[config.mk]
export PLATFORM = ihp-sg13g2
export DESIGN_NAME = pcs_carrier_sense_mp_flat
export DESIGN_NICKNAME = d
export VERILOG_FILES = /design/src/rtl/pcs_cs_pkg.sv /design/src/rtl/pcs_carrier_sense_mp_if.sv /design/src/rtl/pcs_cs_channel.sv /design/src/rtl/pcs_carrier_sense_mp.sv /design/src/flat_wrapper.sv
export SDC_FILE = /design/constraint.sdc
export NUM_CORES = 1
export LEC_CHECK = 0
export BUFFER_PORTS_ARGS = -buffer_cell sg13g2_buf_2
export CAP_MARGIN = 20
export CORE_MARGIN = 18
export CORE_UTILIZATION = 45
export CTS_BUF_LIST = sg13g2_buf_8
export CTS_CLUSTER_DIAMETER = 120
export DETAILED_ROUTE_END_ITERATION = 10
export PLACE_DENSITY_LB_ADDON = 0.2
export SYNTH_ARGS = -nofsm -noshare
export SYNTH_HDL_FRONTEND = slang
export SYNTH_SLANG_ARGS = --single-unit
[constraint.sdc]
create_clock -name CLOCK -period 2.7 [get_ports CLOCK]
set_clock_uncertainty 0.2 [all_clocks]
set_input_delay 0.135 -clock CLOCK [delete_from_list [all_inputs] [get_ports CLOCK]]
set_output_delay 0.135 -clock CLOCK [all_outputs]
set_load 0.02 [all_outputs]
[src/rtl/pcs_cs_pkg.sv]
// Shared types and helpers for the multi-channel 1000BASE-X PCS carrier-sense block.
package pcs_cs_pkg;

  // Hold-counter width; HOLD_CYC is limited to 0..255 so 8 bits always suffice.
  localparam int unsigned HCNT_W = 8;

  // Per-channel carrier-sense FSM state, 2-bit encoding.
  typedef logic [1:0] cs_state_t;

  localparam cs_state_t CS_IDLE = 2'd0;
  localparam cs_state_t CS_ON   = 2'd1;
  localparam cs_state_t CS_HOLD = 2'd2;

  // Carrier is sensed on receive activity, or on transmit activity unless acting as a repeater.
  function automatic logic cs_sense(input logic receiving,
                                    input logic transmitting,
                                    input logic repeater_mode);
    return receiving | (transmitting & ~repeater_mode);
  endfunction

endpackage

[src/rtl/pcs_carrier_sense_mp_if.sv]
// Bus interface for pcs_carrier_sense_mp: PCS TX/RX activity in, GMII CRS/COL and counters out.
interface pcs_carrier_sense_mp_if #(
  parameter int unsigned N_CH  = 4,
  parameter int unsigned CNT_W = 8
);

  logic                    repeater_mode;
  logic [N_CH-1:0]         transmitting;
  logic [N_CH-1:0]         receiving;
  logic [N_CH-1:0]         CRS;
  logic [N_CH-1:0]         COL;
  logic                    crs_any;
  logic [N_CH*CNT_W-1:0]   evt_cnt;

  // Driver side: the PCS state machines.
  modport master (
    output repeater_mode,
    output transmitting,
    output receiving,
    input  CRS,
    input  COL,
    input  crs_any,
    input  evt_cnt
  );

  // Carrier-sense block side.
  modport slave (
    input  repeater_mode,
    input  transmitting,
    input  receiving,
    output CRS,
    output COL,
    output crs_any,
    output evt_cnt
  );

endinterface

[src/rtl/pcs_cs_channel.sv]
// One carrier-sense channel: IDLE/ON/HOLD FSM with deassertion hold, registered collision flag
// and, when CS_EVENT_CNT_EN is defined, a saturating carrier-event counter.
module pcs_cs_channel
  import pcs_cs_pkg::*;
#(
  parameter int unsigned HOLD_CYC = 2,
  parameter int unsigned CNT_W    = 8
) (
  input  logic             i_clk,
  input  logic             i_rst,
  input  logic             i_repeater_mode,
  input  logic             i_transmitting,
  input  logic             i_receiving,
  output logic             o_crs,
  output logic             o_col,
  output logic [CNT_W-1:0] o_evt_cnt
);

  // The counter is loaded with HOLD_CYC-1 so that CRS drops exactly HOLD_CYC edges after sense.
  localparam int unsigned         HoldM1   = (HOLD_CYC > 0) ? HOLD_CYC - 1 : 0;
  localparam logic [HCNT_W-1:0]   HoldLoad = HoldM1[HCNT_W-1:0];

  logic              w_sense;
  cs_state_t         r_state;
  cs_state_t         w_state_nxt;
  logic [HCNT_W-1:0] r_hcnt;
  logic [HCNT_W-1:0] w_hcnt_nxt;
  logic              r_col;

  assign w_sense = cs_sense(i_receiving, i_transmitting, i_repeater_mode);

  // Next-state and hold-counter logic.
  always_comb begin
    w_state_nxt = r_state;
    w_hcnt_nxt  = r_hcnt;
    case (r_state)
      CS_IDLE: begin
        if (w_sense) w_state_nxt = CS_ON;
      end
      CS_ON: begin
        if (!w_sense) begin
          if (HOLD_CYC == 0) begin
            w_state_nxt = CS_IDLE;
          end else begin
            w_state_nxt = CS_HOLD;
            w_hcnt_nxt  = HoldLoad;
          end
        end
      end
      CS_HOLD: begin
        // Re-sense during hold continues the same carrier event.
        if (w_sense) begin
          w_state_nxt = CS_ON;
        end else if (r_hcnt == '0) begin
          w_state_nxt = CS_IDLE;
        end else begin
          w_hcnt_nxt = r_hcnt - HCNT_W'(1);
        end
      end
      default: w_state_nxt = CS_IDLE;
    endcase
  end

  // State, hold counter and collision registers.
  always_ff @(posedge i_clk) begin
    if (i_rst) begin
      r_state <= CS_IDLE;
      r_hcnt  <= '0;
      r_col   <= 1'b0;
    end else begin
      r_state <= w_state_nxt;
      r_hcnt  <= w_hcnt_nxt;
      r_col   <= i_transmitting & i_receiving & ~i_repeater_mode;
    end
  end

  assign o_crs = (r_state != CS_IDLE);
  assign o_col = r_col;

`ifdef CS_EVENT_CNT_EN
  logic             w_evt_start;
  logic [CNT_W-1:0] r_evt_cnt;

  // Only a fresh IDLE->ON start counts; HOLD->ON is the same event.
  assign w_evt_start = (r_state == CS_IDLE) & w_sense;

  // Saturating carrier-event counter, cleared only by reset.
  always_ff @(posedge i_clk) begin
    if (i_rst) begin
      r_evt_cnt <= '0;
    end else if (w_evt_start && (r_evt_cnt != '1)) begin
      r_evt_cnt <= r_evt_cnt + CNT_W'(1);
    end
  end

  assign o_evt_cnt = r_evt_cnt;
`else
  assign o_evt_cnt = '0;
`endif

endmodule

[src/rtl/pcs_carrier_sense_mp.sv]
// Multi-channel 1000BASE-X PCS carrier sense: N_CH independent CRS/COL channels plus crs_any.
// Optional per-channel carrier-event counters are built only when CS_EVENT_CNT_EN is defined;
// otherwise evt_cnt reads 0. The port list is the same in both builds.
module pcs_carrier_sense_mp
  import pcs_cs_pkg::*;
#(
  parameter int unsigned N_CH     = 4,
  parameter int unsigned HOLD_CYC = 2,
  parameter int unsigned CNT_W    = 8
) (
  input  logic                 CLOCK,
  input  logic                 mr_main_reset,
  pcs_carrier_sense_mp_if.slave bus
);

  logic [N_CH-1:0]       w_crs;
  logic [N_CH-1:0]       w_col;
  logic [N_CH*CNT_W-1:0] w_evt_cnt;

  for (genvar g = 0; g < N_CH; g++) begin : g_ch
    pcs_cs_channel #(
      .HOLD_CYC (HOLD_CYC),
      .CNT_W    (CNT_W)
    ) u_ch (
      .i_clk           (CLOCK),
      .i_rst           (mr_main_reset),
      .i_repeater_mode (bus.repeater_mode),
      .i_transmitting  (bus.transmitting[g]),
      .i_receiving     (bus.receiving[g]),
      .o_crs           (w_crs[g]),
      .o_col           (w_col[g]),
      .o_evt_cnt       (w_evt_cnt[g*CNT_W +: CNT_W])
    );
  end

  assign bus.CRS     = w_crs;
  assign bus.COL     = w_col;
  assign bus.crs_any = |w_crs;
  assign bus.evt_cnt = w_evt_cnt;

endmodule

[src/flat_wrapper.sv]
// flat-port wrapper written by rule: the top's interface ports become plain ports
module pcs_carrier_sense_mp_flat import pcs_cs_pkg::*;
#(
  parameter int unsigned N_CH     = 4,
  parameter int unsigned HOLD_CYC = 2,
  parameter int unsigned CNT_W    = 8
)
  (CLOCK, mr_main_reset, bus_repeater_mode, bus_transmitting, bus_receiving, bus_CRS, bus_COL, bus_crs_any, bus_evt_cnt);
  pcs_carrier_sense_mp_if #(.N_CH(N_CH), .CNT_W(CNT_W)) bus_i ();
  input  logic CLOCK;
  input  logic mr_main_reset;
  input wire logic [$bits(bus_i.repeater_mode)-1:0] bus_repeater_mode;
  input wire logic [$bits(bus_i.transmitting)-1:0] bus_transmitting;
  input wire logic [$bits(bus_i.receiving)-1:0] bus_receiving;
  output wire logic [$bits(bus_i.CRS)-1:0] bus_CRS;
  output wire logic [$bits(bus_i.COL)-1:0] bus_COL;
  output wire logic [$bits(bus_i.crs_any)-1:0] bus_crs_any;
  output wire logic [$bits(bus_i.evt_cnt)-1:0] bus_evt_cnt;
  assign bus_i.repeater_mode = bus_repeater_mode;
  assign bus_i.transmitting = bus_transmitting;
  assign bus_i.receiving = bus_receiving;
  assign bus_CRS = bus_i.CRS;
  assign bus_COL = bus_i.COL;
  assign bus_crs_any = bus_i.crs_any;
  assign bus_evt_cnt = bus_i.evt_cnt;
  pcs_carrier_sense_mp #(.N_CH(N_CH), .HOLD_CYC(HOLD_CYC), .CNT_W(CNT_W)) u_core (.CLOCK(CLOCK), .mr_main_reset(mr_main_reset), .bus(bus_i));
endmodule
Yosys cells after proc, flatten, opt, wreduce, memory -nomap -nowiden
Index checks and enable logic that the tools add are counted.
{"block": "word_totals", "output_inout_bits": 41, "register_bits": 44, "wordCells": 122}
{"block": "op_classes", "addsub": 4, "n_mux": 36, "bitwise_logic": 17, "eq_ne": 28, "n_reduce_logical": 25}
{"operator": "2-to-1 mux 8 bit", "n": 12}
{"operator": "case mux 8 bit (2 select lines)", "n": 4}
{"operator": "logical NOT 8 bit", "n": 4}
{"operator": "2-to-1 mux 2 bit", "n": 16}
{"operator": "inequality test 2 bit (second input constant)", "n": 16}
{"operator": "subtractor 8 x 1 -> 8 bit (second input constant)", "n": 4}
{"operator": "case mux 2 bit (3 select lines)", "n": 4}
{"operator": "AND reduction 4 bit", "n": 4}
{"operator": "nonzero test 2 bit", "n": 8}
{"operator": "AND 1 bit", "n": 12}
{"operator": "inequality test 3 bit (second input constant)", "n": 4}
{"operator": "AND reduction 3 bit", "n": 4}
{"operator": "equality test 2 x 1 -> 1 bit (second input constant)", "n": 4}
{"operator": "equality test 2 bit (second input constant)", "n": 4}
{"operator": "logical NOT 2 bit", "n": 4}
{"operator": "OR 1 bit", "n": 4}
{"operator": "OR reduction 4 bit", "n": 1}
{"operator": "NOT 1 bit", "n": 1}

Depth between registers and ports, before layout
Gate-level depths: netlist of the first run.
{"block": "logic_depth", "depth_word": 5, "depth_mapped": 6}

Modules after synthesis
A second synthesis of the first run with hierarchy kept.
{"block": "unflattened", "hier_cells": 337, "area_unflattened_um2": 5131.1}
{"module": "pcs_cs_channel", "cells_each": 84, "area_each_um2": 1279.2, "seq_area_each_um2": 538.9, "n_inst": 4}
{"module": "pcs_carrier_sense_mp", "cells_each": 1, "area_each_um2": 14.5, "seq_area_each_um2": 0.0, "n_inst": 1}

Least setup slack after synthesis of the first run
Ideal clock, no wire load.
{"block": "synth_path", "kind": "register to register", "start": "register u_core.g_ch[3].u_ch.r_hcnt[3]", "end": "register u_core.g_ch[3].u_ch.r_hcnt[3]", "arrival_time_ns": 0.874, "setup_ns": 0.128, "path_stages_with_launch": 6, "synth_period_minus_slack_ns": 1.202, "n_path_buf": 0, "setup_slack_ns": 1.498, "cell_sequence": "dfrbpq_1 > nor4_2 > a221oi_1 > a221oi_1 > o21ai_1 > o21ai_1"}
{"block": "synth_between", "elab_chain_len": 4, "elab_cells_between_ends": 7, "classes_between": "add/sub: 1; eq/ne: 1; mux: 3; reduce/logical: 2"}
{"item": "start, declared", "line": "pcs_cs_channel.sv:26", "text": "logic [HCNT_W-1:0] r_hcnt;"}
{"item": "start signal, assigned", "line": "pcs_cs_channel.sv:72", "text": "r_hcnt <= w_hcnt_nxt;"}
{"item": "subtractor 8 x 1 -> 8 bit", "line": "pcs_cs_channel.sv:57", "text": "w_hcnt_nxt = r_hcnt - HCNT_W'(1);"}
{"item": "2-to-1 mux 8 bit", "line": "pcs_cs_channel.sv:54", "text": "end else if (r_hcnt == '0) begin"}
{"item": "2-to-1 mux 8 bit", "line": "pcs_cs_channel.sv:52", "text": "if (w_sense) begin"}
{"item": "case mux 8 bit (2 select lines)", "line": "pcs_cs_channel.sv:36", "text": "case (r_state)"}
Parallel ways exist; a longest one is shown, timed or not. The select of a mux whose other input is x is not followed.
A chain may end at the register's enable or synchronous reset.

Worst setup path in the final report of the first run
{"block": "layout_path", "start": "input port bus_transmitting[3]", "end": "register u_core.g_ch[3].u_ch.r_hcnt[0]"}
{"block": "layout_between", "elab_chain_len": 4, "elab_cells_between_ends": 5, "classes_between": "eq/ne: 2; bitwise: 2; reduce/logical: 1"}
{"item": "start, declared", "line": "flat_wrapper.sv:13", "text": "input wire logic [$bits(bus_i.transmitting)-1:0] bus_transmitting;"}
{"item": "AND 1 bit *", "line": "pcs_cs_pkg.sv:18", "text": "return receiving | (transmitting & ~repeater_mode);"}
{"item": "OR 1 bit *", "line": "pcs_cs_pkg.sv:18"}
{"item": "inequality test 2 bit (no line)"}
{"item": "AND reduction 4 bit (no line) *"}
Mark *: on every way between the ends. The rest lies on a longest branch, timed or not.

==> summary.txt, run 1 <==
Die
  • Tap cells: 0
  • Die Ht: 138 um
  • Die Wd: 138 um
  • Die area: 0.0191 mm2
  • Starting density of the core: 47.0%
  • Ports: 52
  • Core Box Area: 0.0100 mm2
  • Row Count: 26

Clock tree
  • H-tree depth: 3
  • Root Buffer: buf_8
  • Clock Latency Late Sink: 0.17 ns
  • CTS tree: done
  • Clk sinks: 44
  • Max Root-Sink Buffers: 2
  • Reg clk slew, reported paths: 0.03 ns
  • CTS buffer count: 9

Drt
  • Drt wl/cell: 19.9 um
  • Router iterations before antenna repair: 5
  • Detail Route Antenna Nets: 0
  • Via-to-Cell Ratio: 5.39
  • Drt total wl: 7.92 mm
  • Initial DRC Count: 166
  • DRC errors left: 0
  • Vias: 2139

Synthesis
  • Syn avg cell area: 14.6 um2
  • Yosys reg bits: 44
  • Cell Area, Synth: 0.00470 mm2
  • Synth cell types: 30
  • Register area share after synthesis: 45.8%
  • Post-Syn Instances: 322
  • Ys flop type: dfrbpq_1
  • Syn. warnings: 1

Finish
  • Area of the multi-input gates: 0.00212 mm2
  • Reg area: 0.00216 mm2
  • Area growth syn-to-layout: 16.6%
  • Most frequent cells in the layout: 44 x dfrbpq_1, 44 x tiehi, 32 x tielo, 27 x o21ai_1, 26 x nor2_1
  • Post-Layout Inst Area: 0.00548 mm2
  • Layout cell share with drive strength beyond 1: 9.57%
  • Antenna diodes: 0
  • # fillers: 568
  • Fin nets: 406

Timing
  • Max-fanout violation count: 0
  • Slew headroom: 85.9%
  • Slew Viols, Final: 0
  • F_max: 0.647 GHz
  • Hold Vio Cnt, Final: 0
  • Final period utilization: 57.2%
  • Worst-margin pin slew: 0.354 ns
  • Final Critical Period: 1.54 ns
  • RSZ-0062 raised after global routing: false
  • Setup TNS Final: 0 ns
  • # setup viols final: 0

Placement
  • IO Port Bufs: 19
  • DP Area: 0.00514 mm2
  • Final GP Congestion: 0.508
  • Post-DP HPWL: 6.10 mm

Critical path
  • Crit path DAT: 1.35 ns
  • Crit path launch type: input port
  • Worst R2R End: u_core.g_ch[3].u_ch.r_hcnt[0]
  • R2r setup slk: 1.25 ns
  • Worst endpoint required time: 2.51 ns
  • CP max stage delay: 0.36 ns
  • Cell with the most instances on the worst path: a221oi_1
  • Reg-to-reg startpoint: u_core.g_ch[3].u_ch.r_hcnt[0]
  • Crit-path cells: dlygate4sd3_1, buf_2, a221oi_1, a21oi_1, nand2b_1, a221oi_1
  • R2R depth: 5
  • Setup Crit Path Kind: input port to flop
  • Setup crit start: bus_transmitting[3]
  • CP endpoint: u_core.g_ch[3].u_ch.r_hcnt[0]
  • Worst-path fanout max: 5
  • Kind of end point of the critical path: flop
  • Slowest stage cell, crit path: dlygate4sd3_1

Run
  • Max-Cap Viols: 0

Min path
  • Hold Path Depth: 4
  • Class of the worst hold path: input port to flop

Pwr
  • Power Density: 262 mW/mm2
  • P_leak: 305 nW
  • Peak supply drop: 0.00212 V

Global routing
  • Pin count of the biggest net entering global routing: 9
  • Total track usage: 5.70%
  • First-pass GRT wire length: 12.4 mm
  • Vias in the first global route: 2121
  • Remaining Overflow, GRT: 0
  • Initial antenna violation count: 0

Run status
  • Status: finished clean
==> cells by family after synthesis <==
logic type / Yosys count / share of synthesized area, %
simple gates: 148 / 30.0
buf+inv: 59 / 8.75
mux: 1 / 0.386
other cells: 2 / 0.309
flops: 44 / 45.8
compound gates: 68 / 14.7
==> state kept, by name, indices dropped and copies added, names as in the netlist <==
name / count
u_core.g_ch.u_ch.r_state: 8
u_core.g_ch.u_ch.r_hcnt: 32
u_core.g_ch.u_ch.o_col: 4
==> Yosys cell counts, drive strengths merged (11+ instances only) <==
library cell,count,share of area [%]
nand2b,17,3.4
dfrbpq,44,46
nor2,26,4.0
nor3,15,3.0
or2,11,2.1
o21ai,27,5.2
nor2b,14,2.7
nand3,11,2.1
buf,46,7.1
nor4,11,3.9
a21oi,26,5.1
inv,13,1.6
nand2,20,3.1
==> area by class of cell <==
type,count,share of cell area [%]
clock buffer,9,3.87
tie,76,10.1
timing repair buffer,34,6.29
multi-input combinational,217,38.7
clock inverter,4,0.397
inverter,13,1.39
sequential,44,39.3
==> routing by layer <==
layer / routed length [um] / global-route usage, % / part of all wire, % / up-vias
Metal1: - / - / - / 1185
Metal2: 4210 / 14.5 / 53 / 925
Metal3: 3590 / 9.01 / 45 / 29
Metal4: 117 / 0 / 1.5 / 0
Metal5: 0 / 0 / 0 / -
==> critical path, delay by kind of cell <==
kind,cells,cell delay [ns]
compound gates,3,0.66
simple gates,1,0.11
buf+inv,2,0.44
==> per-stage QoR <==
step                power (mW)  util, %  setup slack (ns)  instances  hold WS (ns)
finish                    1.44     54.8              1.16        397        0.0124
global route              1.49     54.8              1.11        397        0.0155
CTS                       1.45     54.8              1.18        397       0.00285
detailed placement        1.02     51.4              1.30        377        0.0795
global placement          1.02     51.4              1.32        377        0.0778
floorplan                 1.00        -              1.50        396        0.0458
==> repair_timing <==
item	4_1_cts	5_1_grt
setup buffers	0	0
hold buffers	7	0
resized for setup	0	0
endpoints found under the hold margin	4	0
==> power breakdown <==
part           total, mW  internal [mW]  switching [mW]
Combinational      0.114         0.0393          0.0743
Sequential         0.903          0.895         0.00755
Clock              0.423          0.249           0.173
==> worst min-delay path by stage <==
stage / from / end
final: mr_main_reset / u_core.g_ch[0].u_ch.r_hcnt[3]
after global routing: mr_main_reset / u_core.g_ch[0].u_ch.r_hcnt[3]
after CTS: bus_receiving[2] / u_core.g_ch[2].u_ch.r_state[0]
after detailed placement: u_core.g_ch[3].u_ch.r_hcnt[7] / u_core.g_ch[3].u_ch.r_hcnt[7]
after global placement: u_core.g_ch[3].u_ch.r_hcnt[7] / u_core.g_ch[3].u_ch.r_hcnt[7]
after floorplan: bus_receiving[3] / u_core.g_ch[3].u_ch.o_col
No activity file was read; power rests on OpenSTA's default activity.
==> inputs of run 2 (changes only) <==
==> constraint.sdc (replaced) <==
create_clock -name CLOCK -period 1.4 [get_ports CLOCK]
set_clock_uncertainty 0.2 [all_clocks]
set_input_delay 0.07 -clock CLOCK [delete_from_list [all_inputs] [get_ports CLOCK]]
set_output_delay 0.07 -clock CLOCK [all_outputs]
set_load 0.02 [all_outputs]
==> summary.txt, run 2 (synthesis results as in run 1) <==
Timing
  • Slew Viols, Final: 0
  • Slew headroom: 87.1%
  • Final Critical Period: 1.31 ns
  • Hold Vio Cnt, Final: 0
  • # setup viols final: 0
  • F_max: 0.761 GHz
  • RSZ-0062 raised after global routing: false
  • WHS: 0.000361 ns
  • Max-fanout violation count: 0
  • Setup TNS Final: 0 ns
  • Worst-margin pin slew: 0.324 ns
  • Final period utilization: 93.9%

Clock tree
  • CTS tree: done
  • Reg clk slew, reported paths: 0.03 ns
  • Clock Latency Late Sink: 0.17 ns
  • Root Buffer: buf_8
  • CTS buffer count: 9
  • Clk sinks: 44
  • Max Root-Sink Buffers: 2
  • H-tree depth: 3

Finish
  • Most frequent cells in the layout: 44 x tiehi, 42 x dfrbpq_1, 32 x tielo, 27 x o21ai_1, 26 x nor2_1
  • Layout cell share with drive strength beyond 1: 10.9%
  • Fin nets: 422
  • Max reg flops: 32
  • Antenna diodes: 0
  • Commonest non-fill, non-tap cell in the layout: tiehi
  • # fillers: 567
  • Area growth syn-to-layout: 19.9%
  • Reg with most FFs: u_core.g_ch.u_ch.r_hcnt

Critical path
  • Worst-path fanout max: 6
  • Crit-path cells: dlygate4sd3_1, buf_2, nor2b_1, nor3_2, nand3b_1, or2_1, o21ai_1
  • Setup Crit Path Kind: input port to flop
  • Crit path DAT: 1.16 ns
  • Crit path launch type: input port
  • Worst endpoint required time: 1.24 ns
  • CP max stage delay: 0.36 ns
  • Slowest stage cell, crit path: dlygate4sd3_1
  • Kind of end point of the critical path: flop
  • CP delay by family, top: simple AND/OR/NAND/NOR gates
  • Critical path buffer and inverter count: 2

Die
  • Starting density of the core: 47.0%
  • Ports: 52
  • Die Wd: 138 um
  • Die Ht: 138 um
  • Core Box Area: 0.0100 mm2
  • Row Count: 26
  • Tap cells: 0
  • Die area: 0.0191 mm2

Run
  • Max-Cap Viols: 0

Pwr
  • Overall Power: 2.78 mW
  • Peak supply drop: 0.00253 V
  • Power Density: 493 mW/mm2
  • P_leak: 297 nW

Placement
  • Final GP Congestion: 0.508
  • IO Port Bufs: 19
  • Post-DP HPWL: 6.26 mm

Drt
  • Router iterations before antenna repair: 4
  • Drt wl/cell: 19.4 um
  • DRC errors left: 0
  • Initial DRC Count: 132
  • Vias: 2211
  • DR WL Metal3: 3.52 mm
  • Via-to-Cell Ratio: 5.35
  • Detail Route Antenna Nets: 0
  • Metal4 Routed Length: 123 um
  • Metal2 WL: 4.38 mm
  • Drt total wl: 8.02 mm

Global routing
  • Metal2 usage: 14.6%
  • GR Util Metal4: 0%
  • Total track usage: 5.81%
  • Vias in the first global route: 2164
  • GR peak layer: Metal2
  • Metal3 Use GR: 9.27%
  • Remaining Overflow, GRT: 0
  • First-pass GRT wire length: 12.8 mm
  • Pin count of the biggest net entering global routing: 9
  • Initial antenna violation count: 0

Min path
  • Class of the worst hold path: input port to flop

Run status
  • Status: finished clean
run 2: cell count changes in the layout (fill, tap and decap cells not counted), moves of 2 or more:
cell,change
buf_1,+9
buf_2,+4
dfrbpq_1,-2
dfrbpq_2,+2
dlygate4sd3_1,+3
run 2: timing repair:
item | in CTS | in global routing
gates resized for setup | 0 | 3
endpoints found under the setup margin | 1 | 7
hold buffers | 10 | 0
endpoints found under the hold margin | 9 | 0
setup buffers | 0 | 2
pin swaps | 1 | 2
run 2: power by group:
group | total (mW) | switching (mW) | internal, mW
Sequential | 1.74 | 0.0145 | 1.73
Clock | 0.810 | 0.329 | 0.481
Combinational | 0.229 | 0.144 | 0.0855
Total | 2.78 | 0.488 | 2.29
run 2: layer usage:
metal   vias to the layer above  share of wire (%)
Metal1                     1217                  -
Metal2                      965                 55
Metal3                       29                 44
Metal4                        0                1.5
Metal5                        -                  0
run 2: tightest hold or removal path: cells and delay by family:
kind / cells / cell delay, ns
buffers and inverters: 2 / 0.21
AOI/OAI and AO/OA: 1 / 0.05
run 2: layout make-up:
class | count | area, um2 | area share (%)
Multi-Input combinational cell | 217 | 2130 | 37.7
Tie cell | 76 | 552 | 9.77
Sequential cell | 44 | 2160 | 38.3
Timing Repair Buffer | 50 | 495 | 8.78
Clock inverter | 4 | 21.8 | 0.386
Inverter | 13 | 76.2 | 1.35
Clock buffer | 9 | 212 | 3.76
run 2: stage by stage:
stage	instances	area [um2]	worst slack (ns)	utilization (%)
floorplan	396	5240	0.198	-
global placement	388	5220	0.0766	52.2
detailed placement	388	5220	0.0100	52.2
CTS	411	5620	0.00611	56.2
global route	413	5640	0.00256	56.4
finish	413	5640	0.0853	56.4
run 2: final timing paths:
kind | endpoint | cells after the start | slack [ns] | start
worst max-delay path | u_core.g_ch[0].u_ch.r_hcnt[5] | 7 | 0.09 | bus_transmitting[0]
worst min register to register | u_core.g_ch[0].u_ch.r_hcnt[7] | 2 | 0.08 | u_core.g_ch[0].u_ch.r_hcnt[7]
worst max register to register | u_core.g_ch[1].u_ch.r_hcnt[4] | 5 | 0.09 | u_core.g_ch[1].u_ch.r_hcnt[3]
worst min-delay path | u_core.g_ch[1].u_ch.r_hcnt[0] | 3 | 0.0004 | mr_main_reset
==> inputs of run 3 (changes only) <==
==> constraint.sdc (replaced) <==
create_clock -name CLOCK -period 1.19 [get_ports CLOCK]
set_clock_uncertainty 0.2 [all_clocks]
set_input_delay 0.0595 -clock CLOCK [delete_from_list [all_inputs] [get_ports CLOCK]]
set_output_delay 0.0595 -clock CLOCK [all_outputs]
set_load 0.02 [all_outputs]
==> summary.txt, run 3 (synthesis results as in run 1) <==
Run status
  • Status: finished, violations left
  • Failing checks: hold timing, setup timing

Die
  • Starting density of the core: 47.0%
  • Ports: 52
  • Die Wd: 138 um
  • Tap cells: 0
  • Die Ht: 138 um
  • Row Count: 26
  • Die area: 0.0191 mm2
  • Core Box Area: 0.0100 mm2

Global routing
  • Vias in the first global route: 2533
  • First-pass GRT wire length: 14.9 mm
  • Remaining Overflow, GRT: 0
  • Total track usage: 6.65%
  • Pin count of the biggest net entering global routing: 9
  • Initial antenna violation count: 0

Pwr
  • Pint: 2.74 mW
  • Logic pwr share: 10.0%
  • P_leak: 257 nW
  • Clock power share: 28.7%
  • P_sw: 604 uW
  • Power Density: 525 mW/mm2
  • Part of the power in registers: 61.3%
  • Sw Ratio: 18.1%
  • Peak supply drop: 0.00486 V

Clock tree
  • CTS tree: done
  • H-tree depth: 3
  • Max Root-Sink Buffers: 2
  • CTS Hold Bufs: 10
  • CTS buffer count: 9
  • Reg clk slew, reported paths: 0.03 ns
  • Clk sinks: 44
  • Root Buffer: buf_8
  • Clock Latency Late Sink: 0.17 ns

Finish
  • Fin util: 63.7%
  • Layout cell share with drive strength beyond 1: 20.2%
  • Most frequent cells in the layout: 73 x buf_1, 44 x tiehi, 32 x tielo, 31 x buf_2, 30 x dfrbpq_1
  • Commonest non-fill, non-tap cell in the layout: buf_1
  • Area growth syn-to-layout: 35.4%
  • Post-Layout Inst Area: 0.00637 mm2
  • Reg with most FFs: u_core.g_ch.u_ch.r_hcnt
  • Antenna diodes: 0
  • Fin nets: 489
  • # fillers: 541
  • Non-Filler Instances: 480
  • Max reg flops: 32

Critical path
  • Crit path launch type: flop
  • Crit path DAT: 1.10 ns
  • Kind of end point of the critical path: flop
  • Worst-path fanout max: 4
  • Setup Crit Path Kind: flop to flop
  • Worst endpoint required time: 1.04 ns

Placement
  • Final GP Congestion: 0.523
  • IO Port Bufs: 19
  • Dpl cells: 444
  • DP Area: 0.00564 mm2
  • Post-DP HPWL: 6.95 mm
  • Pre-CTS setup slack: -0.0493 ns

Min path
  • Class of the worst hold path: input port to flop

Timing
  • # setup viols final: 11
  • F_max: 0.796 GHz
  • Final Critical Period: 1.26 ns
  • PnR worst setup slack: -0.0661 ns
  • Setup TNS Final: -0.376 ns
  • Worst-margin pin slew: 0.200 ns
  • RSZ-0062 raised after global routing: true
  • Max-fanout violation count: 0
  • Slew Viols, Final: 0
  • WHS: -0.0286 ns
  • Hold Vio Cnt, Final: 2
  • Final period utilization: 106%
  • Slew headroom: 92.0%

Drt
  • Metal2 WL: 5.28 mm
  • Via-to-Cell Ratio: 5.30
  • Drt wl/cell: 19.7 um
  • Drt total wl: 9.44 mm
  • Vias: 2542
  • Metal4 Routed Length: 371 um
  • DR WL Metal3: 3.79 mm
  • DRC errors left: 0
  • Detail Route Antenna Nets: 0
  • Initial DRC Count: 171
  • Router iterations before antenna repair: 4

Run
  • Max-Cap Viols: 0
## run 3: cell count changes in the layout (fill, tap and decap cells not counted), moves of 8 or more
cell / previous run / this run
buf_2: 23 / 31
a21oi_2: 1 / 9
dfrbpq_1: 42 / 30
buf_1: 17 / 73
a21oi_1: 25 / 17
dfrbpq_2: 2 / 14
## run 3: area by class of cell
class	count	area [um2]	share of cell area [%]
repair buffers	117	1040	16.4
multi-input cells	217	2280	35.9
inverters	13	76.2	1.20
clock buffers	9	212	3.33
clock inverters	4	21.8	0.342
flip-flops and latches	44	2180	34.2
tie cells	76	552	8.66
## run 3: power by group through the flow
stage | logic (mW) | registers, mW | clock network (mW)
floorplan | 0.208 | 2.06 | 0
global placement | 0.277 | 2.06 | 0
detailed placement | 0.281 | 2.06 | 0
CTS | 0.307 | 2.04 | 0.985
global route | 0.368 | 2.05 | 1.04
finish | 0.333 | 2.05 | 0.960
## run 3: what timing repair did
item,in CTS,in global routing
hold endpoints to repair,8,1
pin swaps,17,31
resized for setup,18,35
setup buffers,7,10
endpoints found under the setup margin,17,31
## run 3: worst max-delay path, stage by stage, from the launching register on
cell and delay [ns]:
dfrbpq_2 0.21, nor4_2 0.04, a221oi_1 0.19, buf_2 0.15, nand3b_1 0.15, or2_1 0.15
a21oi_2 0.06
## run 3: final timing paths
kind	depth (start not counted)	slack, ns	startpoint	endpoint
max	6	-0.07	u_core.g_ch[3].u_ch.r_hcnt[1]	u_core.g_ch[3].u_ch.r_hcnt[1]
min	4	-0.03	bus_transmitting[2]	u_core.g_ch[2].u_ch.o_col
max reg2reg	6	-0.07	u_core.g_ch[3].u_ch.r_hcnt[1]	u_core.g_ch[3].u_ch.r_hcnt[1]
min reg2reg	2	0.08	u_core.g_ch[2].u_ch.r_hcnt[7]	u_core.g_ch[2].u_ch.r_hcnt[7]
## run 3: through the flow
stage / hold WS (ns) / power (mW)
6_report: -0.0286 / 3.34
5_1_grt: -0.00499 / 3.45
4_1_cts: 0.00399 / 3.34
3_5_place_dp: 0.0639 / 2.34
3_3_place_gp: 0.0598 / 2.34
2_1_floorplan: -0.0297 / 2.27
## run 3: per-layer routing
metal / up-vias / share of wire [%] / track usage [%]
Metal1: 1359 / - / -
Metal2: 1108 / 56 / 17.9
Metal3: 75 / 40 / 9.71
Metal4: 0 / 3.9 / 0
Metal5: - / 0 / 0
